$ cat config.mk
export PLATFORM = asap7
export DESIGN_NAME = kmeans_centroid_update_k4n2_flat
export DESIGN_NICKNAME = d
export VERILOG_FILES = /design/src/rtl/kmeans_pkg.sv /design/src/rtl/kmeans_centroid_update_k4n2_if.sv /design/src/rtl/kmeans_seq_divider.sv /design/src/rtl/kmeans_centroid_update_k4n2.sv /design/src/flat_wrapper.sv
export SDC_FILE = /design/constraint.sdc
export NUM_CORES = 1
export LEC_CHECK = 0
export BUFFER_PORTS_ARGS = -buffer_cell BUFx3_ASAP7_75t_R
export CORE_ASPECT_RATIO = 0.9
export CORE_MARGIN = 0.5
export CORE_UTILIZATION = 45
export CORNER = TC
export CTS_CLUSTER_DIAMETER = 40
export DETAILED_ROUTE_END_ITERATION = 16
export GPL_TIMING_DRIVEN = 0
export PLACE_DENSITY = 0.78
export RECOVER_POWER = 25
export SYNTH_ARGS = -nofsm -noshare
export SYNTH_HDL_FRONTEND = slang
export SYNTH_SLANG_ARGS = --single-unit
$ cat constraint.sdc
# times in ps, capacitances in fF
create_clock -name clk -period 360 [get_ports clk]
set_clock_uncertainty 5 [all_clocks]
set_input_delay 72 -clock clk [delete_from_list [all_inputs] [get_ports clk]]
set_output_delay 72 -clock clk [all_outputs]
set_load 0.5 [all_outputs]
$ cat src/rtl/kmeans_pkg.sv
// rtl/kmeans_pkg.sv - shared constants, FSM encoding and centroid packing for the k-means centroid update
package kmeans_pkg;

    localparam int K              = 4;
    localparam int N              = 2;
    localparam int CENTROID_IDX_W = 2;

    typedef enum logic [2:0] {
        ST_IDLE   = 3'd0,
        ST_READ   = 3'd1,
        ST_DIV    = 3'd2,
        ST_WRITE  = 3'd3,
        ST_COMMIT = 3'd4
    } cu_state_e;

    // Packing order: coordinate (k, d) sits at slot k*N + d, slot 0 in the LSBs,
    // i.e. {k3d1, k3d0, k2d1, k2d0, k1d1, k1d0, k0d1, k0d0}.
    function automatic int coord_lsb(input logic [CENTROID_IDX_W-1:0] k, input int d, input int w);
        return (int'(k) * N + d) * w;
    endfunction

endpackage

$ cat src/rtl/kmeans_centroid_update_k4n2_if.sv
// rtl/kmeans_centroid_update_k4n2_if.sv - accumulator read-port bundle between the centroid update and the accumulator
// Signals: rd_acc_en / rd_acc_centroid (address side), acc0_output / acc1_output /
// acc_counter_output (combinational data returned for the addressed centroid).
// master = centroid update block, slave = accumulator.
interface kmeans_centroid_update_k4n2_if #(
    parameter int DATA_QTY_W = 8,
    parameter int ACC_W      = 16
);
    import kmeans_pkg::*;

    logic                      rd_acc_en;
    logic [CENTROID_IDX_W-1:0] rd_acc_centroid;
    logic [ACC_W-1:0]          acc0_output;
    logic [ACC_W-1:0]          acc1_output;
    logic [DATA_QTY_W-1:0]     acc_counter_output;

    modport master (
        output rd_acc_en, rd_acc_centroid,
        input  acc0_output, acc1_output, acc_counter_output
    );

    modport slave (
        input  rd_acc_en, rd_acc_centroid,
        output acc0_output, acc1_output, acc_counter_output
    );

endinterface

$ cat src/rtl/kmeans_seq_divider.sv
// rtl/kmeans_seq_divider.sv - restoring sequential divider, one quotient bit per cycle, saturating quotient
// Ports: clk, rst_n (async active-low), start (loads operands), dividend, divisor,
// busy (iterations outstanding), done (high in the cycle of the final iteration,
// quotient valid from the next cycle), quotient (saturated to QUOTIENT_W bits).
module kmeans_seq_divider #(
    parameter int DIVIDEND_W = 16,
    parameter int DIVISOR_W  = 8,
    parameter int QUOTIENT_W = 8
) (
    input  logic                  clk,
    input  logic                  rst_n,
    input  logic                  start,
    input  logic [DIVIDEND_W-1:0] dividend,
    input  logic [DIVISOR_W-1:0]  divisor,
    output logic                  busy,
    output logic                  done,
    output logic [QUOTIENT_W-1:0] quotient
);

    localparam int CNT_W = $clog2(DIVIDEND_W + 1);

    // quo_q starts as the dividend and is shifted left; quotient bits enter at the LSB.
    logic [DIVIDEND_W-1:0] quo_q, quo_d;
    logic [DIVISOR_W-1:0]  rem_q, rem_d;
    logic [DIVISOR_W-1:0]  dsr_q, dsr_d;
    logic [CNT_W-1:0]      cnt_q, cnt_d;
    logic [DIVISOR_W:0]    rem_shift;
    logic [DIVISOR_W:0]    rem_sub;

    always_comb begin
        quo_d     = quo_q;
        rem_d     = rem_q;
        dsr_d     = dsr_q;
        cnt_d     = cnt_q;
        rem_shift = {rem_q, quo_q[DIVIDEND_W-1]};
        rem_sub   = rem_shift - {1'b0, dsr_q};
        if (start) begin
            quo_d = dividend;
            rem_d = '0;
            dsr_d = divisor;
            cnt_d = CNT_W'(DIVIDEND_W);
        end else if (cnt_q != '0) begin
            // The stored remainder is always below the divisor, so it fits DIVISOR_W bits.
            if (rem_shift >= {1'b0, dsr_q}) begin
                rem_d = rem_sub[DIVISOR_W-1:0];
                quo_d = {quo_q[DIVIDEND_W-2:0], 1'b1};
            end else begin
                rem_d = rem_shift[DIVISOR_W-1:0];
                quo_d = {quo_q[DIVIDEND_W-2:0], 1'b0};
            end
            cnt_d = cnt_q - 1'b1;
        end
    end

    always_ff @(posedge clk or negedge rst_n) begin
        if (!rst_n) begin
            quo_q <= '0;
            rem_q <= '0;
            dsr_q <= '0;
            cnt_q <= '0;
        end else begin
            quo_q <= quo_d;
            rem_q <= rem_d;
            dsr_q <= dsr_d;
            cnt_q <= cnt_d;
        end
    end

    always_comb begin
        busy     = (cnt_q != '0);
        done     = (cnt_q == CNT_W'(1));
        quotient = (|quo_q[DIVIDEND_W-1:QUOTIENT_W]) ? '1 : quo_q[QUOTIENT_W-1:0];
    end

endmodule

$ cat src/rtl/kmeans_centroid_update_k4n2.sv
// rtl/kmeans_centroid_update_k4n2.sv - reads accumulator sums/counts, divides, commits new centroids, reports convergence
// Ports: clk, rst_n (async active-low), start (pulse, accepted in IDLE only),
// acc (accumulator read port, master side), centroids (packed, registered),
// busy, done (one-cycle pulse at COMMIT), converged (valid with done, held until next done).
// Optional: KMEANS_CU_ROUND_EN selects round-half-up division (one extra DIV cycle).
module kmeans_centroid_update_k4n2
    import kmeans_pkg::*;
#(
    parameter int input_data_width         = 8,
    parameter int input_data_qty_bit_width = 8,
    parameter int acc_width                = 16,
    parameter logic [input_data_width-1:0] k0_d0_initial = input_data_width'(0),
    parameter logic [input_data_width-1:0] k0_d1_initial = input_data_width'(0),
    parameter logic [input_data_width-1:0] k1_d0_initial = input_data_width'(1),
    parameter logic [input_data_width-1:0] k1_d1_initial = input_data_width'(1),
    parameter logic [input_data_width-1:0] k2_d0_initial = input_data_width'(2),
    parameter logic [input_data_width-1:0] k2_d1_initial = input_data_width'(2),
    parameter logic [input_data_width-1:0] k3_d0_initial = input_data_width'(3),
    parameter logic [input_data_width-1:0] k3_d1_initial = input_data_width'(3)
) (
    input  logic                                clk,
    input  logic                                rst_n,
    input  logic                                start,
    kmeans_centroid_update_k4n2_if.master       acc,
    output logic [K*N*input_data_width-1:0]     centroids,
    output logic                                busy,
    output logic                                done,
    output logic                                converged
);

    localparam int W  = input_data_width;
    localparam int CW = K * N * W;
    localparam logic [CW-1:0] INIT = {k3_d1_initial, k3_d0_initial, k2_d1_initial, k2_d0_initial,
                                      k1_d1_initial, k1_d0_initial, k0_d1_initial, k0_d0_initial};

`ifdef KMEANS_CU_ROUND_EN
    localparam int DIV_W = acc_width + 1;
`else
    localparam int DIV_W = acc_width;
`endif

    cu_state_e                 state_q, state_d;
    logic [CENTROID_IDX_W-1:0] idx_q, idx_d;
    logic                      zero_q, zero_d;
    logic                      changed_q, changed_d;
    logic                      converged_q, converged_d;
    logic [CW-1:0]             shadow_q, shadow_d;
    logic [CW-1:0]             centroids_q, centroids_d;

    logic             div_start;
    logic [DIV_W-1:0] dividend0, dividend1;
    logic             div0_busy, div1_busy, div0_done, div1_done;
    logic [W-1:0]     q0, q1, live0, live1;

    always_comb begin
`ifdef KMEANS_CU_ROUND_EN
        // Adding half the divisor before a floor division gives round-half-up.
        dividend0 = {1'b0, acc.acc0_output} + DIV_W'(acc.acc_counter_output >> 1);
        dividend1 = {1'b0, acc.acc1_output} + DIV_W'(acc.acc_counter_output >> 1);
`else
        dividend0 = acc.acc0_output;
        dividend1 = acc.acc1_output;
`endif
        div_start = (state_q == ST_READ) && (acc.acc_counter_output != '0);
    end

    kmeans_seq_divider #(.DIVIDEND_W(DIV_W), .DIVISOR_W(input_data_qty_bit_width), .QUOTIENT_W(W)) u_div0 (
        .clk(clk), .rst_n(rst_n), .start(div_start), .dividend(dividend0),
        .divisor(acc.acc_counter_output), .busy(div0_busy), .done(div0_done), .quotient(q0)
    );

    kmeans_seq_divider #(.DIVIDEND_W(DIV_W), .DIVISOR_W(input_data_qty_bit_width), .QUOTIENT_W(W)) u_div1 (
        .clk(clk), .rst_n(rst_n), .start(div_start), .dividend(dividend1),
        .divisor(acc.acc_counter_output), .busy(div1_busy), .done(div1_done), .quotient(q1)
    );

    always_ff @(posedge clk or negedge rst_n) begin
        if (!rst_n) begin
            state_q     <= ST_IDLE;
            idx_q       <= '0;
            zero_q      <= 1'b0;
            changed_q   <= 1'b0;
            converged_q <= 1'b0;
            shadow_q    <= '0;
            centroids_q <= INIT;
        end else begin
            state_q     <= state_d;
            idx_q       <= idx_d;
            zero_q      <= zero_d;
            changed_q   <= changed_d;
            converged_q <= converged_d;
            shadow_q    <= shadow_d;
            centroids_q <= centroids_d;
        end
    end

    always_comb begin
        state_d     = state_q;
        idx_d       = idx_q;
        zero_d      = zero_q;
        changed_d   = changed_q;
        converged_d = converged_q;
        shadow_d    = shadow_q;
        centroids_d = centroids_q;
        live0       = centroids_q[coord_lsb(idx_q, 0, W) +: W];
        live1       = centroids_q[coord_lsb(idx_q, 1, W) +: W];
        case (state_q)
            ST_IDLE: begin
                if (start) begin
                    state_d   = ST_READ;
                    idx_d     = '0;
                    changed_d = 1'b0;
                end
            end
            ST_READ: begin
                zero_d  = (acc.acc_counter_output == '0);
                state_d = (acc.acc_counter_output == '0) ? ST_WRITE : ST_DIV;
            end
            ST_DIV: begin
                if (div0_done && div1_done) state_d = ST_WRITE;
            end
            ST_WRITE: begin
                // An empty (or wrapped) count keeps the live coordinates.
                if (zero_q) begin
                    shadow_d[coord_lsb(idx_q, 0, W) +: W] = live0;
                    shadow_d[coord_lsb(idx_q, 1, W) +: W] = live1;
                end else begin
                    shadow_d[coord_lsb(idx_q, 0, W) +: W] = q0;
                    shadow_d[coord_lsb(idx_q, 1, W) +: W] = q1;
                    changed_d = changed_q | (q0 != live0) | (q1 != live1);
                end
                if (idx_q == CENTROID_IDX_W'(K - 1)) begin
                    state_d = ST_COMMIT;
                end else begin
                    idx_d   = idx_q + 1'b1;
                    state_d = ST_READ;
                end
            end
            ST_COMMIT: begin
                centroids_d = shadow_q;
                converged_d = ~changed_q;
                state_d     = ST_IDLE;
            end
            default: state_d = ST_IDLE;
        endcase
    end

    always_comb begin
        acc.rd_acc_en       = (state_q == ST_READ);
        acc.rd_acc_centroid = (state_q == ST_IDLE) ? '0 : idx_q;
        centroids           = centroids_q;
        busy                = (state_q != ST_IDLE) | div0_busy | div1_busy;
        done                = (state_q == ST_COMMIT);
        converged           = (state_q == ST_COMMIT) ? ~changed_q : converged_q;
    end

endmodule

$ cat src/flat_wrapper.sv
// flat-port wrapper written by rule: the top's interface ports become plain ports
module kmeans_centroid_update_k4n2_flat import kmeans_pkg::*;
#(
    parameter int input_data_width         = 8,
    parameter int input_data_qty_bit_width = 8,
    parameter int acc_width                = 16,
    parameter logic [input_data_width-1:0] k0_d0_initial = input_data_width'(0),
    parameter logic [input_data_width-1:0] k0_d1_initial = input_data_width'(0),
    parameter logic [input_data_width-1:0] k1_d0_initial = input_data_width'(1),
    parameter logic [input_data_width-1:0] k1_d1_initial = input_data_width'(1),
    parameter logic [input_data_width-1:0] k2_d0_initial = input_data_width'(2),
    parameter logic [input_data_width-1:0] k2_d1_initial = input_data_width'(2),
    parameter logic [input_data_width-1:0] k3_d0_initial = input_data_width'(3),
    parameter logic [input_data_width-1:0] k3_d1_initial = input_data_width'(3)
)
  (clk, rst_n, start, centroids, busy, done, converged, acc_rd_acc_en, acc_rd_acc_centroid, acc_acc0_output, acc_acc1_output, acc_acc_counter_output);
  kmeans_centroid_update_k4n2_if acc_i ();
  input  logic clk;
  input  logic rst_n;
  input  logic start;
  output logic [K*N*input_data_width-1:0] centroids;
  output logic busy;
  output logic done;
  output logic converged;
  output wire logic [$bits(acc_i.rd_acc_en)-1:0] acc_rd_acc_en;
  output wire logic [$bits(acc_i.rd_acc_centroid)-1:0] acc_rd_acc_centroid;
  input wire logic [$bits(acc_i.acc0_output)-1:0] acc_acc0_output;
  input wire logic [$bits(acc_i.acc1_output)-1:0] acc_acc1_output;
  input wire logic [$bits(acc_i.acc_counter_output)-1:0] acc_acc_counter_output;
  assign acc_rd_acc_en = acc_i.rd_acc_en;
  assign acc_rd_acc_centroid = acc_i.rd_acc_centroid;
  assign acc_i.acc0_output = acc_acc0_output;
  assign acc_i.acc1_output = acc_acc1_output;
  assign acc_i.acc_counter_output = acc_acc_counter_output;
  kmeans_centroid_update_k4n2 #(.input_data_width(input_data_width), .input_data_qty_bit_width(input_data_qty_bit_width), .acc_width(acc_width), .k0_d0_initial(k0_d0_initial), .k0_d1_initial(k0_d1_initial), .k1_d0_initial(k1_d0_initial), .k1_d1_initial(k1_d1_initial), .k2_d0_initial(k2_d0_initial), .k2_d1_initial(k2_d1_initial), .k3_d0_initial(k3_d0_initial), .k3_d1_initial(k3_d1_initial)) u_core (.clk(clk), .rst_n(rst_n), .start(start), .acc(acc_i), .centroids(centroids), .busy(busy), .done(done), .converged(converged));
endmodule
* Yosys cells after proc, flatten, opt, wreduce, memory -nomap -nowiden
Index checks and enable logic that the tools add are counted.
Storage, ports and cells: register bits 202, input port bits 43
Cells by class: add/sub/neg operators 8, magnitude comparators 2, eq/ne operators 13, shift-type cells 8, mux-type cells 36, bitwise gates (word level) 5, reduce and logical (&&, ||, !) cells 16
Operator list (count):
- 64-bit bitwise mux | 4
- 8-bit by 33-bit variable part select with 64-bit output | 4
- 8-bit by 33-bit variable shift with 64-bit output (first input constant) | 2
- 16-bit 2-to-1 mux | 4
- 64-bit 2-to-1 mux | 1
- 8-bit 2-to-1 mux | 8
- 64-bit by 32-bit variable part select with 8-bit output | 1
- 64-bit by 7-bit variable part select with 8-bit output | 1
- 32-bit negation with 33-bit output | 1
- 6-bit negation with 33-bit output | 1
- 5-bit 2-to-1 mux | 4
- 9-bit by 8-bit >= comparator with 1-bit output | 2
- 8-bit != test | 2
- 8-bit OR reduction | 2
- 8-bit subtractor | 2
- 3-bit case mux with 4 select lines | 1
- 5-bit by 1-bit equality test with 1-bit output (second input constant) | 2
- 5-bit nonzero test | 2
- 5-bit by 1-bit subtractor with 5-bit output (second input constant) | 2
- 3-bit 2-to-1 mux | 3
- 8-bit zero test | 1
- 8-bit nonzero test | 1
- 3-bit by 2-bit equality test with 1-bit output (second input constant) | 2
- 1-bit 2-to-1 mux | 6
- other kinds (18) | 29

* Depth between registers and ports, before layout
Gate-level depths: netlist of the first run.
word-level depth 7, gate-level depth with buffers 10, depth with buffers taken out 10

* Modules after synthesis
Synthesis of the first run repeated with hierarchy kept, for this count alone.
Unflattened totals: cells, all modules 1226, area total of the unflattened synthesis 172.977 sq um
By module, submodules not included:
- kmeans_centroid_update_k4n2 | times used 1, cells an instance 752, area each 107.717 sq um
- kmeans_seq_divider | times used 2, cells an instance 237, area each 32.630 sq um

* Least setup slack after synthesis of the first run
Ideal clock, no wire load.
kind register to register, start point register, netlist name u_core.u_div0.dsr_q[0], end point register u_core.u_div1.rem_q[1], arrival time 375.3 ps, required time 333.6 ps, slack -41.7 ps, stages on the path, launching flop included 11, buffers on the path 0, period minus slack after synthesis 401.7 ps, cells stage by stage DFFASRHQNx1 INVx1 NAND2x1 FAx1 FAx1 AO21x1 AO221x1 AO21x1 AOI21x1 AND3x1 AO221x1
RTL lines:
- to (signal assigned) | line kmeans_seq_divider.sv:63 | rem_q <= rem_d;
- to (decl) | line kmeans_seq_divider.sv:24 | logic [DIVISOR_W-1:0] rem_q, rem_d;

==> metrics, run 1 <==
WL/cell=about 2.3 um; core area=roughly 370 um^2; flip-flop and latch area=approximately 77 um^2; area of the multi-input gates=78.3 um^2; number of synthesized register bits=~200; critical path arrival=about 500 ps; Final Hold Viols=0; Seq/Total Area, Yosys=a little under half; Top FF cell, synth=DFFASRHQNx1; largest net degree at the start of global routing=76; clock tree buffer depth=3; # fillers=1725; Async SR Flop Fraction=100%; post-detail-place hpwl=about 3000 um; worst-path fanout max=4; internal power=slightly below 0.003 W; Slew HR=-9.81%; cell count along the critical path=11; gr ovfl total=0; Power Density=roughly 23000 nW/um^2; Buffers & Inverters on Critical Path=2; crit share post-route=115%; hold depth=3; starting density of the core=between 40 and 50%; DIE HEIGHT=19.2 um; DR iter-0 viols=just under 400; final slew viol count=76; mapped cell area=approximately 170 um^2; port buffer count=~110; ANT nets after route=0; RSZ-0062 raised after global routing=true; logic gate share of total power=slightly below 60%; CTS tree=built; vias in the first global route=roughly 11000; DRC viols=0; Via Count=roughly 13000; final setup margin=-52.4 ps; n_diodes=0; Reg2Reg Depth=11; most frequent cells in the layout=DFFASRHQNx1, TIEHIx1, BUFx3; Final Net Count=between 1500 and 2000; Pre-antenna DRT Iters=4; CTS clk-pin slew, worst paths=roughly 15 ps; Psw=roughly 0.0018 W; synth unique cells=44; Crit Path Class=register to register; CP delay by family, top=compound AO/OA/AOI/OAI gates; power share of the clock group=between 10% and 20%; yosys warns=1; pin slew with the least headroom to its limit=between 300 and 400 ps; Root Buffer=BUFx4; final core utilization=between 50% and 60%; post-synthesis instance total=about 1200; area delta synth->final=24.3%; Sw Share=38.1%; leakage=between 100 and 150 nW; Finished Cell Area=207 um^2; maximum vdd drop=between 0.006 and 0.007 V; Cell Chain, Critical Path=INVx2 > NAND2x1 > FAx1 > FAx1 > AO21x1 > BUFx3 > AOI221x1 > OA21x2 > AO221x1 > XNOR2x2 > OA211x2; Max stage delay on crit path=approximately 72 ps; worst min-delay path class=primary input to register; CP Data Required Time=approximately 450 ps; final wirelength=about 4100 um; max-cap viol count=0; CP dominant cell by count=FAx1; CP max stage cell=DFFASRHQNx1; CTS sink cnt=a little over 200; startpoint class of the critical path=register; Fmax=2420 MHz; Worst setup EP type=register; status=complete, but fails checks; layout cell share with drive strength beyond 1=a little under two fifths; Rows=67; total negative slack=-746 ps; die width=about 21 um; first-pass GRT wire length=just over 6000 um; worst skew pair latency=around 100 ps; placement-stage cell area=roughly 190 um^2; Mean Syn Cell Area=0.141 um^2; num ports=113; WHS=around 5.5 ps; TritonCTS Buffers=25; failing checks=slew limit, setup timing; final setup fails=21; H-tree levels=1; die area=409 um^2; minimum clock period=~410 ps; Final GP Congestion=0.573; Flop pwr share=about 29%; Via density=around 7.3; GR Util All Layers=between 10% and 20%
[worst reg2reg max path, stage delays in order, from the launching register on]
cell	delay (ps)
DFFASRHQNx1	72
INVx2	26
NAND2x1	19
FAx1	41
FAx1	37
AO21x1	35
BUFx3	22
AOI221x1	22
OA21x2	29
AO221x1	32
XNOR2x2	37
OA211x2	32
[kinds of logic after synthesis]
kind of cell | synth area share (%)
compound gates | 23.3
xor+xnor | 3.79
fa+ha+maj | 0.806
buf+inv | 7.39
flops | 46.0
other cells | 0.0263
simple gates | 18.7
[layout make-up]
type,count,area share (%)
tap,134,1.89
tie,202,4.27
timing repair inverter,1,0.0211
multi-input combinational,762,37.8
sequential,202,37.0
clock inverter,2,0.0916
timing repair buffer,234,9.59
buffer,70,3.21
inverter,139,3.02
clock buffer,41,3.05
[routing by layer]
layer	up-vias	share of wire, %	global-route usage, %	wire length (um)
M5	0	2.2	1.71	91
M1	4655	-	-	-
M6	0	0	0	0
M4	124	15	3.42	602
M2	7097	33	28.7	1350
M3	1166	50	23.9	2020
M7	-	0	0	0
[state kept, by name, summed over array words and instances, names as in the netlist]
name	count
u_core.state_q	3
u_core.zero_q	1
u_core.u_div1.cnt_q	5
u_core.shadow_q	64
u_core.u_div0.dsr_q	8
u_core.u_div0.quo_q	16
u_core.u_div0.cnt_q	5
u_core.centroids	64
u_core.changed_q	1
u_core.u_div0.rem_q	8
u_core.idx_q	2
u_core.converged_q	1
u_core.u_div1.quo_q	16
u_core.u_div1.rem_q	8
[Yosys cell counts, types with 2 or more instances]
library cell / n / area [um^2]
AOI21x1: 14 / 1.63
OA211x2: 53 / 6.18
AOI221x1: 2 / 0.408
XOR2x2: 17 / 2.73
BUFx12f: 3 / 0.787
INVx1: 135 / 5.90
MAJx2: 4 / 0.525
AND3x1: 38 / 3.32
OA21x2: 116 / 11.8
AO221x1: 8 / 1.17
XNOR2x2: 19 / 3.05
NAND2x1: 140 / 12.2
BUFx3: 5 / 0.437
NOR2x1: 67 / 5.86
AND5x1: 3 / 0.350
OR2x2: 6 / 0.525
AND2x2: 33 / 2.89
OAI21x1: 8 / 0.933
AO22x1: 9 / 1.18
AO21x1: 143 / 12.5
FAx1: 4 / 0.816
AO32x1: 10 / 1.17
AO31x2: 2 / 0.467
OR5x1: 2 / 0.233
AOI22x1: 4 / 0.583
NOR3x1: 6 / 0.962
BUFx2: 65 / 4.74
DFFASRHQNx1: 202 / 76.6
OR3x1: 24 / 2.10
XNOR2x1: 3 / 0.525
OR4x1: 11 / 1.12
INVx2: 3 / 0.175
AND4x1: 8 / 0.816
[power by group through the flow]
stage          Sequential [W]  Clock (W)  Combinational, W
6_report              0.00140   0.000570           0.00284
5_1_grt               0.00142   0.000593           0.00294
4_1_cts               0.00140   0.000570           0.00274
3_5_place_dp          0.00143          0           0.00259
3_3_place_gp          0.00143          0           0.00256
2_1_floorplan         0.00139          0           0.00212
[repair_timing]
action                     in CTS  in global routing
pin swaps                      13                 15
hold buffers                   45                 26
gates cloned                    0                  1
setup endpoints to repair      25                 25
hold endpoints to repair       99                 26
resized for setup              29                 22
setup buffers                  31                 18
[per-stage QoR]
step / instances / worst slack [ps] / total power [W]
floorplan: 1379 / -31.7 / 0.00351
global placement: 1625 / -76.7 / 0.00399
detailed placement: 1627 / -81.0 / 0.00402
CTS: 1744 / -42.6 / 0.00471
global route: 1787 / -59.0 / 0.00496
finish: 1787 / -52.4 / 0.00482
[final timing paths]
path | from | to | slack [ps]
setup / recovery | u_core.u_div0.dsr_q[0] | u_core.u_div1.rem_q[3] | -52
hold / removal | acc_acc1_output[1] | u_core.u_div1.quo_q[1] | 6
setup reg to reg | u_core.u_div0.dsr_q[0] | u_core.u_div1.rem_q[3] | -52
hold reg to reg | u_core.shadow_q[19] | u_core.centroids[19] | 56
max in group asynchronous | rst_n | u_core.centroids[16] | 56
min in group asynchronous | rst_n | u_core.shadow_q[3] | 31
Power figures use the tool's default switching activity.
==> run 2: changes to the inputs <==
- SKIP_LAST_GASP: not set -> 1
==> metrics, run 2 (synthesized netlist as in run 1, its figures left out) <==
CP Capture Point=u_core.u_div1.rem_q[3]; final setup margin=-52.4 ps (+0.0393 ps); FF-to-FF End=u_core.u_div1.rem_q[3]; post-route insts no fill=1787 (unchanged); Reg2Reg Depth=11 (unchanged); r2r setup slk=-52 ps (about the same); Final Hold Viols=0 (unchanged); Rows=67 (unchanged); M2 Wirelength=1360 um (+0.52%); max-cap viol count=0 (unchanged); clock tree buffer depth=3 (unchanged); failing checks=slew limit, setup timing; TritonCTS Buffers=25 (unchanged); first-pass GRT wire length=6100 um (unchanged); Fmax=2420 MHz (about the same); Inst Count DP=1627 (unchanged); largest net degree at the start of global routing=76 (unchanged); post-detail-place hpwl=2950 um (unchanged); H-tree levels=1 (unchanged); worst-path fanout max=4 (unchanged); final wirelength=4070 um (about the same); Flop pwr share=29.2% (about the same); DP Worst Slack=-81.0 ps (unchanged); RSZ-0062 raised after global routing=true; ANT nets after route=0 (unchanged); vias in the first global route=11400 (unchanged); Root Buffer=BUFx4; area delta synth->final=24.3% (about the same); Pre-antenna DRT Iters=4 (unchanged); CTS clk-pin slew, worst paths=15 ps (about the same); internal power=0.00298 W (about the same); Via density=7.30 (about the same); WL/cell=2.28 um (about the same); die width=21.3 um (unchanged); CTS sink cnt=202 (unchanged); num ports=113 (unchanged); Sw Share=38.1% (about the same); DR iter-0 viols=402 (+3.6%); final slew viol count=76 (unchanged); Worst setup EP type=register; starting density of the core=45.5% (unchanged); gr ovfl total=0 (unchanged); Power Density=23300 nW/um^2 (about the same); final setup fails=21 (unchanged); DRC viols=0 (unchanged); worst min-delay path class=primary input to register; Psw=0.00184 W (about the same); layout cell share with drive strength beyond 1=37.4% (unchanged); Final Net Count=1684 (unchanged); Routed M3 length=2020 um (about the same); die area=409 um^2 (unchanged); Final GP Congestion=0.573 (unchanged); Via Count=13000 (+0.054%); Crit Path Class=register to register; worst skew pair latency=104 ps (about the same); status=complete, but fails checks; DIE HEIGHT=19.2 um (unchanged); startpoint class of the critical path=register; routed wl M4=601 um (-0.17%); Worst setup startpoint=u_core.u_div0.dsr_q[0]; logic gate share of total power=59.0% (about the same); most frequent cells in the layout=DFFASRHQNx1, TIEHIx1, BUFx3; power share of the clock group=11.8% (about the same); total chip power=0.00481 W (about the same); Slew HR=-8.94% (+0.87 points); CTS tree=built; maximum vdd drop=0.00639 V (-0.22%); port buffer count=112 (unchanged); n_diodes=0 (unchanged); pin slew with the least headroom to its limit=349 ps (-2.80 ps); # fillers=1723 (-0.12%); core area=365 um^2 (unchanged); RR Startpoint=u_core.u_div0.dsr_q[0]; CP Data Required Time=452 ps (about the same); minimum clock period=412 ps (-0.0393 ps); crit share post-route=115% (about the same); GR Util All Layers=11.8% (unchanged); leakage=147 nW (-0.19%); critical path arrival=504 ps (about the same)
==> run 2: cell count changes in the layout (fill, tap and decap cells not counted) <==
cell,previous run,this run
BUFx2,132,134
BUFx6f,12,11
BUFx3,158,157
==> run 2: metal layers <==
metal / GRT usage (%) / vias to the layer above / part of all wire (%)
M5: 1.71 / 2 / 2.1
M7: 0 / - / 0
M4: 3.42 / 121 / 15
M1: - / 4655 / -
M6: 0 / 0 / 0
M2: 28.7 / 7119 / 33
M3: 23.9 / 1152 / 50
==> run 2: final cells by class <==
cell class | instances | area (um^2) | area share (%)
clock buffer | 41 | 6.30 | 3.05
timing repair buffer | 234 | 19.8 | 9.56
timing repair inverter | 1 | 0.0437 | 0.0212
clock inverter | 2 | 0.190 | 0.0917
multi-input combinational | 762 | 78.3 | 37.9
buffer | 70 | 6.60 | 3.19
sequential | 202 | 76.6 | 37.0
inverter | 139 | 6.25 | 3.03
tap | 134 | 3.91 | 1.89
tie | 202 | 8.84 | 4.27
==> run 2: worst min path at each step <==
| stage | start | endpoint | slack (ps) | depth (start not counted) |
|---|---|---|---|---|
| 2_1_floorplan | rst_n | u_core.centroids[16] | 40 | 0 |
| 3_3_place_gp | u_core.u_div1.rem_q[7] | u_core.u_div1.rem_q[7] | 66 | 2 |
| 3_5_place_dp | u_core.shadow_q[19] | u_core.centroids[19] | 68 | 2 |
| 4_1_cts | acc_acc_counter_output[2] | u_core.u_div0.dsr_q[2] | 0.1 | 3 |
| 5_1_grt | acc_acc0_output[3] | u_core.u_div0.quo_q[3] | 0.2 | 3 |
| 6_report | acc_acc1_output[1] | u_core.u_div1.quo_q[1] | 5 | 3 |
==> run 2: worst max-delay path, cell delays in order, from the launching register on <==
cell,delay [ps]
DFFASRHQNx1,72
INVx2,26
NAND2x1,18
FAx1,41
FAx1,37
AO21x1,35
BUFx3,22
AOI221x1,22
OA21x2,29
AO221x1,31
XNOR2x2,37
OA211x2,31
==> run 2: power by group through the flow <==
stage                     Combinational (W)  Sequential, W  Clock [W]
after floorplan                     0.00212        0.00139          0
after global placement              0.00256        0.00143          0
after detailed placement            0.00259        0.00143          0
after CTS                           0.00274        0.00140   0.000570
after global routing                0.00294        0.00142   0.000593
final                               0.00284        0.00140   0.000570
==> run 2: repair_timing <==
action / 4_1_cts / 5_1_grt
resized for setup: 29 / 19
setup buffers: 31 / 18
pin swaps: 13 / 15
endpoints found under the hold margin: 99 / 26
gates cloned: 0 / 1
hold buffers: 45 / 26
endpoints found under the setup margin: 25 / 25
==> run 2: metrics by stage <==
stage          TNS (ps)  hold WS (ps)  cell area (um^2)  utilization (%)
4_1_cts            -586         0.149               203             55.6
3_5_place_dp      -1773          67.6               190             51.9
3_3_place_gp      -2082          65.7               189             51.7
5_1_grt            -915         0.237               207             56.6
2_1_floorplan      -341          40.3               175                -
6_report           -747          5.13               207             56.6
==> run 3: changes to the inputs <==
- SYNTH_HIERARCHICAL: not set -> 1
- SYNTH_MINIMUM_KEEP_SIZE: not set -> 0
==> metrics, run 3 <==
status=complete, but fails checks; failing checks=slew limit, setup timing; layout cell share with drive strength beyond 1=37.4% (+0.055 points); RSZ-0062 raised after global routing=true; first-pass GRT wire length=6240 um (+2.3%); CTS tree=built; pin slew with the least headroom to its limit=353 ps (+4.50 ps); startpoint class of the critical path=register; RR Startpoint=u_core/u_div1/quo_q[12]; critical path arrival=327 ps (-177 ps); Final GP Congestion=0.588 (+2.6%); final setup margin=-44.4 ps (+8.02 ps); die width=21.7 um (+1.9%); Buffers & Inverters on Critical Path=3 (+1); top post-synthesis cells by area=DFFASRHQNx1, NAND2x1, AO21x1; WHS=6.96 ps (+1.82 ps); DR iter-0 viols=345 (-14%); Top FF cell, synth=DFFASRHQNx1; gr ovfl total=0 (unchanged); Async SR Flop Fraction=100% (unchanged); CTS clk-pin slew, worst paths=15 ps (about the same); synth unique cells=38 (-14%); num ports=113 (unchanged); internal power=0.00294 W (-1.4%); Sw Share=37.8% (-0.27 points); die area=425 um^2 (+3.8%); Worst setup EP type=output pin; Rows=68 (+1.5%); CP max stage cell=DFFASRHQNx1; most frequent cells in the layout=DFFASRHQNx1, TIEHIx1, NAND2x1; Root Buffer=BUFx4; Reg2Reg Depth=10 (-1); final core utilization=56.4% (-0.15 points); final setup fails=3 (-86%); Psw=0.00179 W (-2.5%); hold depth=3 (unchanged); HP Start=acc_acc1_output[14]; worst skew pair latency=100 ps (-4 ps); clock tree buffer depth=3 (unchanged); Fmax=2470 MHz (+2.0%); core area=378 um^2 (+3.4%); post-synthesis instance total=1226 (+4.1%); GR Util All Layers=11.4% (-0.39 points); r2r setup slk=7 ps (+60 ps); Max stage delay on crit path=63 ps (-9 ps); worst-path fanout max=3 (-1); final slew viol count=79 (+3.9%); minimum clock period=404 ps (-8.02 ps); port buffer count=112 (unchanged); Final Hold Viols=0 (unchanged); Via density=7.21 (-1.3%); worst min-delay path class=primary input to register; Cell Chain, Critical Path=AND3x1 > AND3x1 > BUFx6f > INVx5 > OR5x1 > BUFx3; Crit Path Class=register to output pin; final wirelength=4110 um (+0.83%); post-detail-place hpwl=3010 um (+1.9%); Pre-antenna DRT Iters=5 (+1); n_diodes=0 (unchanged); CTS sink cnt=210 (+4.0%); Inst Count DP=1684 (+3.5%); CP Data Required Time=283 ps (-169 ps); area share of the largest cell type after synthesis=46.0% (about the same); Finished Cell Area=213 um^2 (+3.1%); crit share post-route=112% (-2.2 points); Mean Syn Cell Area=0.141 um^2 (about the same); maximum vdd drop=0.00667 V (+4.4%); WL/cell=2.23 um (-2.1%); yosys warns=35 (+34); CP dominant cell by count=AND3x1; number of synthesized register bits=210 (+4.0%); Slew HR=-10.3% (-1.4 points); Flop pwr share=31.4% (+2.2 points); top cell type by total area after synthesis=DFFASRHQNx1; max-cap viol count=0 (unchanged); Via Count=13300 (+1.6%); mapped cell area=173 um^2 (+4.0%); Power Density=22200 nW/um^2 (-4.8%); starting density of the core=45.8% (+0.27 points); total negative slack=-57.8 ps (+689 ps); placement-stage cell area=198 um^2 (+4.1%); post-route insts no fill=1840 (+3.0%); FF-to-FF End=u_core/changed_q; largest net degree at the start of global routing=79 (+3.9%); logic gate share of total power=57.3% (-1.7 points); DRC viols=0 (unchanged); CP delay by family, top=simple AND/OR/NAND/NOR gates; DIE HEIGHT=19.6 um (+1.9%); power share of the clock group=11.3% (-0.5 points); vias in the first global route=11700 (+3.4%); Synth top cells by count=DFFASRHQNx1, NAND2x1, AO21x1, INVx1, OA21x2; TritonCTS Buffers=25 (unchanged); top-count cell post-synth=DFFASRHQNx1; leakage=154 nW (+4.3%); Seq/Total Area, Yosys=46.0% (about the same); area delta synth->final=23.2%; Final Net Count=1737 (+3.1%); ANT nets after route=0 (unchanged); worst hold endpoint=u_core/u_div1/quo_q[14]; H-tree levels=1 (unchanged)
## run 3: cell types whose count changed in the layout (fill, tap and decap cells not counted), moves of 9 or more
cell / change
AND3x1: +10
BUFx2: -9
AOI211x1: +10
NOR2x1: -17
OA21x2: -17
OA211x2: +13
AOI21x1: +11
AND2x2: +21
XOR2x2: -14
BUFx3: +18
NAND2x1: +36
## run 3: final cells by class
class | count | area, um^2
flip-flops and latches | 210 | 79.6
inverters | 136 | 6.17
plain buffers | 73 | 7.23
clock inverters | 1 | 0.0729
repair buffers | 240 | 19.9
tie cells | 210 | 9.19
clock buffers | 38 | 5.67
fillers | 1889 | 165
well taps | 136 | 3.97
multi-input cells | 796 | 81.3
## run 3: through the flow
step	power, W	setup slack (ps)
3_3_place_gp	0.00403	-88.9
5_1_grt	0.00488	-56.2
4_1_cts	0.00468	-60.8
6_report	0.00473	-44.4
3_5_place_dp	0.00407	-52.9
2_1_floorplan	0.00358	0.613
## run 3: timing repair
item,4_1_cts,5_1_grt
hold buffers,42,33
hold endpoints to repair,114,39
resized for setup,40,18
setup buffers,28,23
pin swaps,6,15
setup endpoints to repair,45,55
## run 3: cells by family (layout without fill, tap and decap cells)
family          count (synthesis)  after routing  share of synthesized area (%)
fa+ha+maj                       8              8                          0.691
flops                         210            210                           46.0
compound gates                376            376                           22.9
other cells                     3            210                         0.0759
simple gates                  381            381                           19.9
xor+xnor                       31             31                           2.88
buf+inv                       217            488                           7.50
## run 3: power by group through the flow
| stage | sequential, W | combinational, W | clock [W] |
|---|---|---|---|
| 2_1_floorplan | 0.00146 | 0.00212 | 0 |
| 3_3_place_gp | 0.00150 | 0.00253 | 0 |
| 3_5_place_dp | 0.00151 | 0.00256 | 0 |
| 4_1_cts | 0.00148 | 0.00266 | 0.000536 |
| 5_1_grt | 0.00150 | 0.00282 | 0.000559 |
| 6_report | 0.00148 | 0.00271 | 0.000536 |
## run 3: how the worst max path moves through the flow
stage / start / end / slack, ps / cells after the start
3_5_place_dp: acc_acc_counter_output[5] / u_core/u_div1/dsr_q[0] / -53 / 10
4_1_cts: u_core/u_div1/cnt_q[3] / busy / -61 / 7
5_1_grt: u_core/u_div1/cnt_q[3] / busy / -56 / 6
6_report: u_core/u_div1/cnt_q[3] / busy / -44 / 6
3_3_place_gp: rst_n / u_core/centroids[24] / -89 / 1
2_1_floorplan: acc_acc_counter_output[5] / u_core/u_div0/rem_q[3] / 0.6 / 9
## run 3: layer usage
layer / GRT usage, % / routed length [um] / vias up / part of all wire, %
M1: - / - / 4805 / -
M2: 27.9 / 1450 / 7368 / 35
M3: 23.8 / 2090 / 969 / 51
M4: 2.24 / 458 / 118 / 11
M5: 1.64 / 100 / 0 / 2.4
M6: 0 / 0 / 0 / 0
M7: 0 / 0 / - / 0
## run 3: worst reg2reg max path: stages, from the launching register on
cell	delay (ps)
DFFASRHQNx1	60
AND4x1	36
AND5x2	54
NAND2x1	18
BUFx6f	23
BUFx3	22
AND3x1	15
OR5x1	48
AOI211x1	17
AND4x1	37
OAI21x1	12
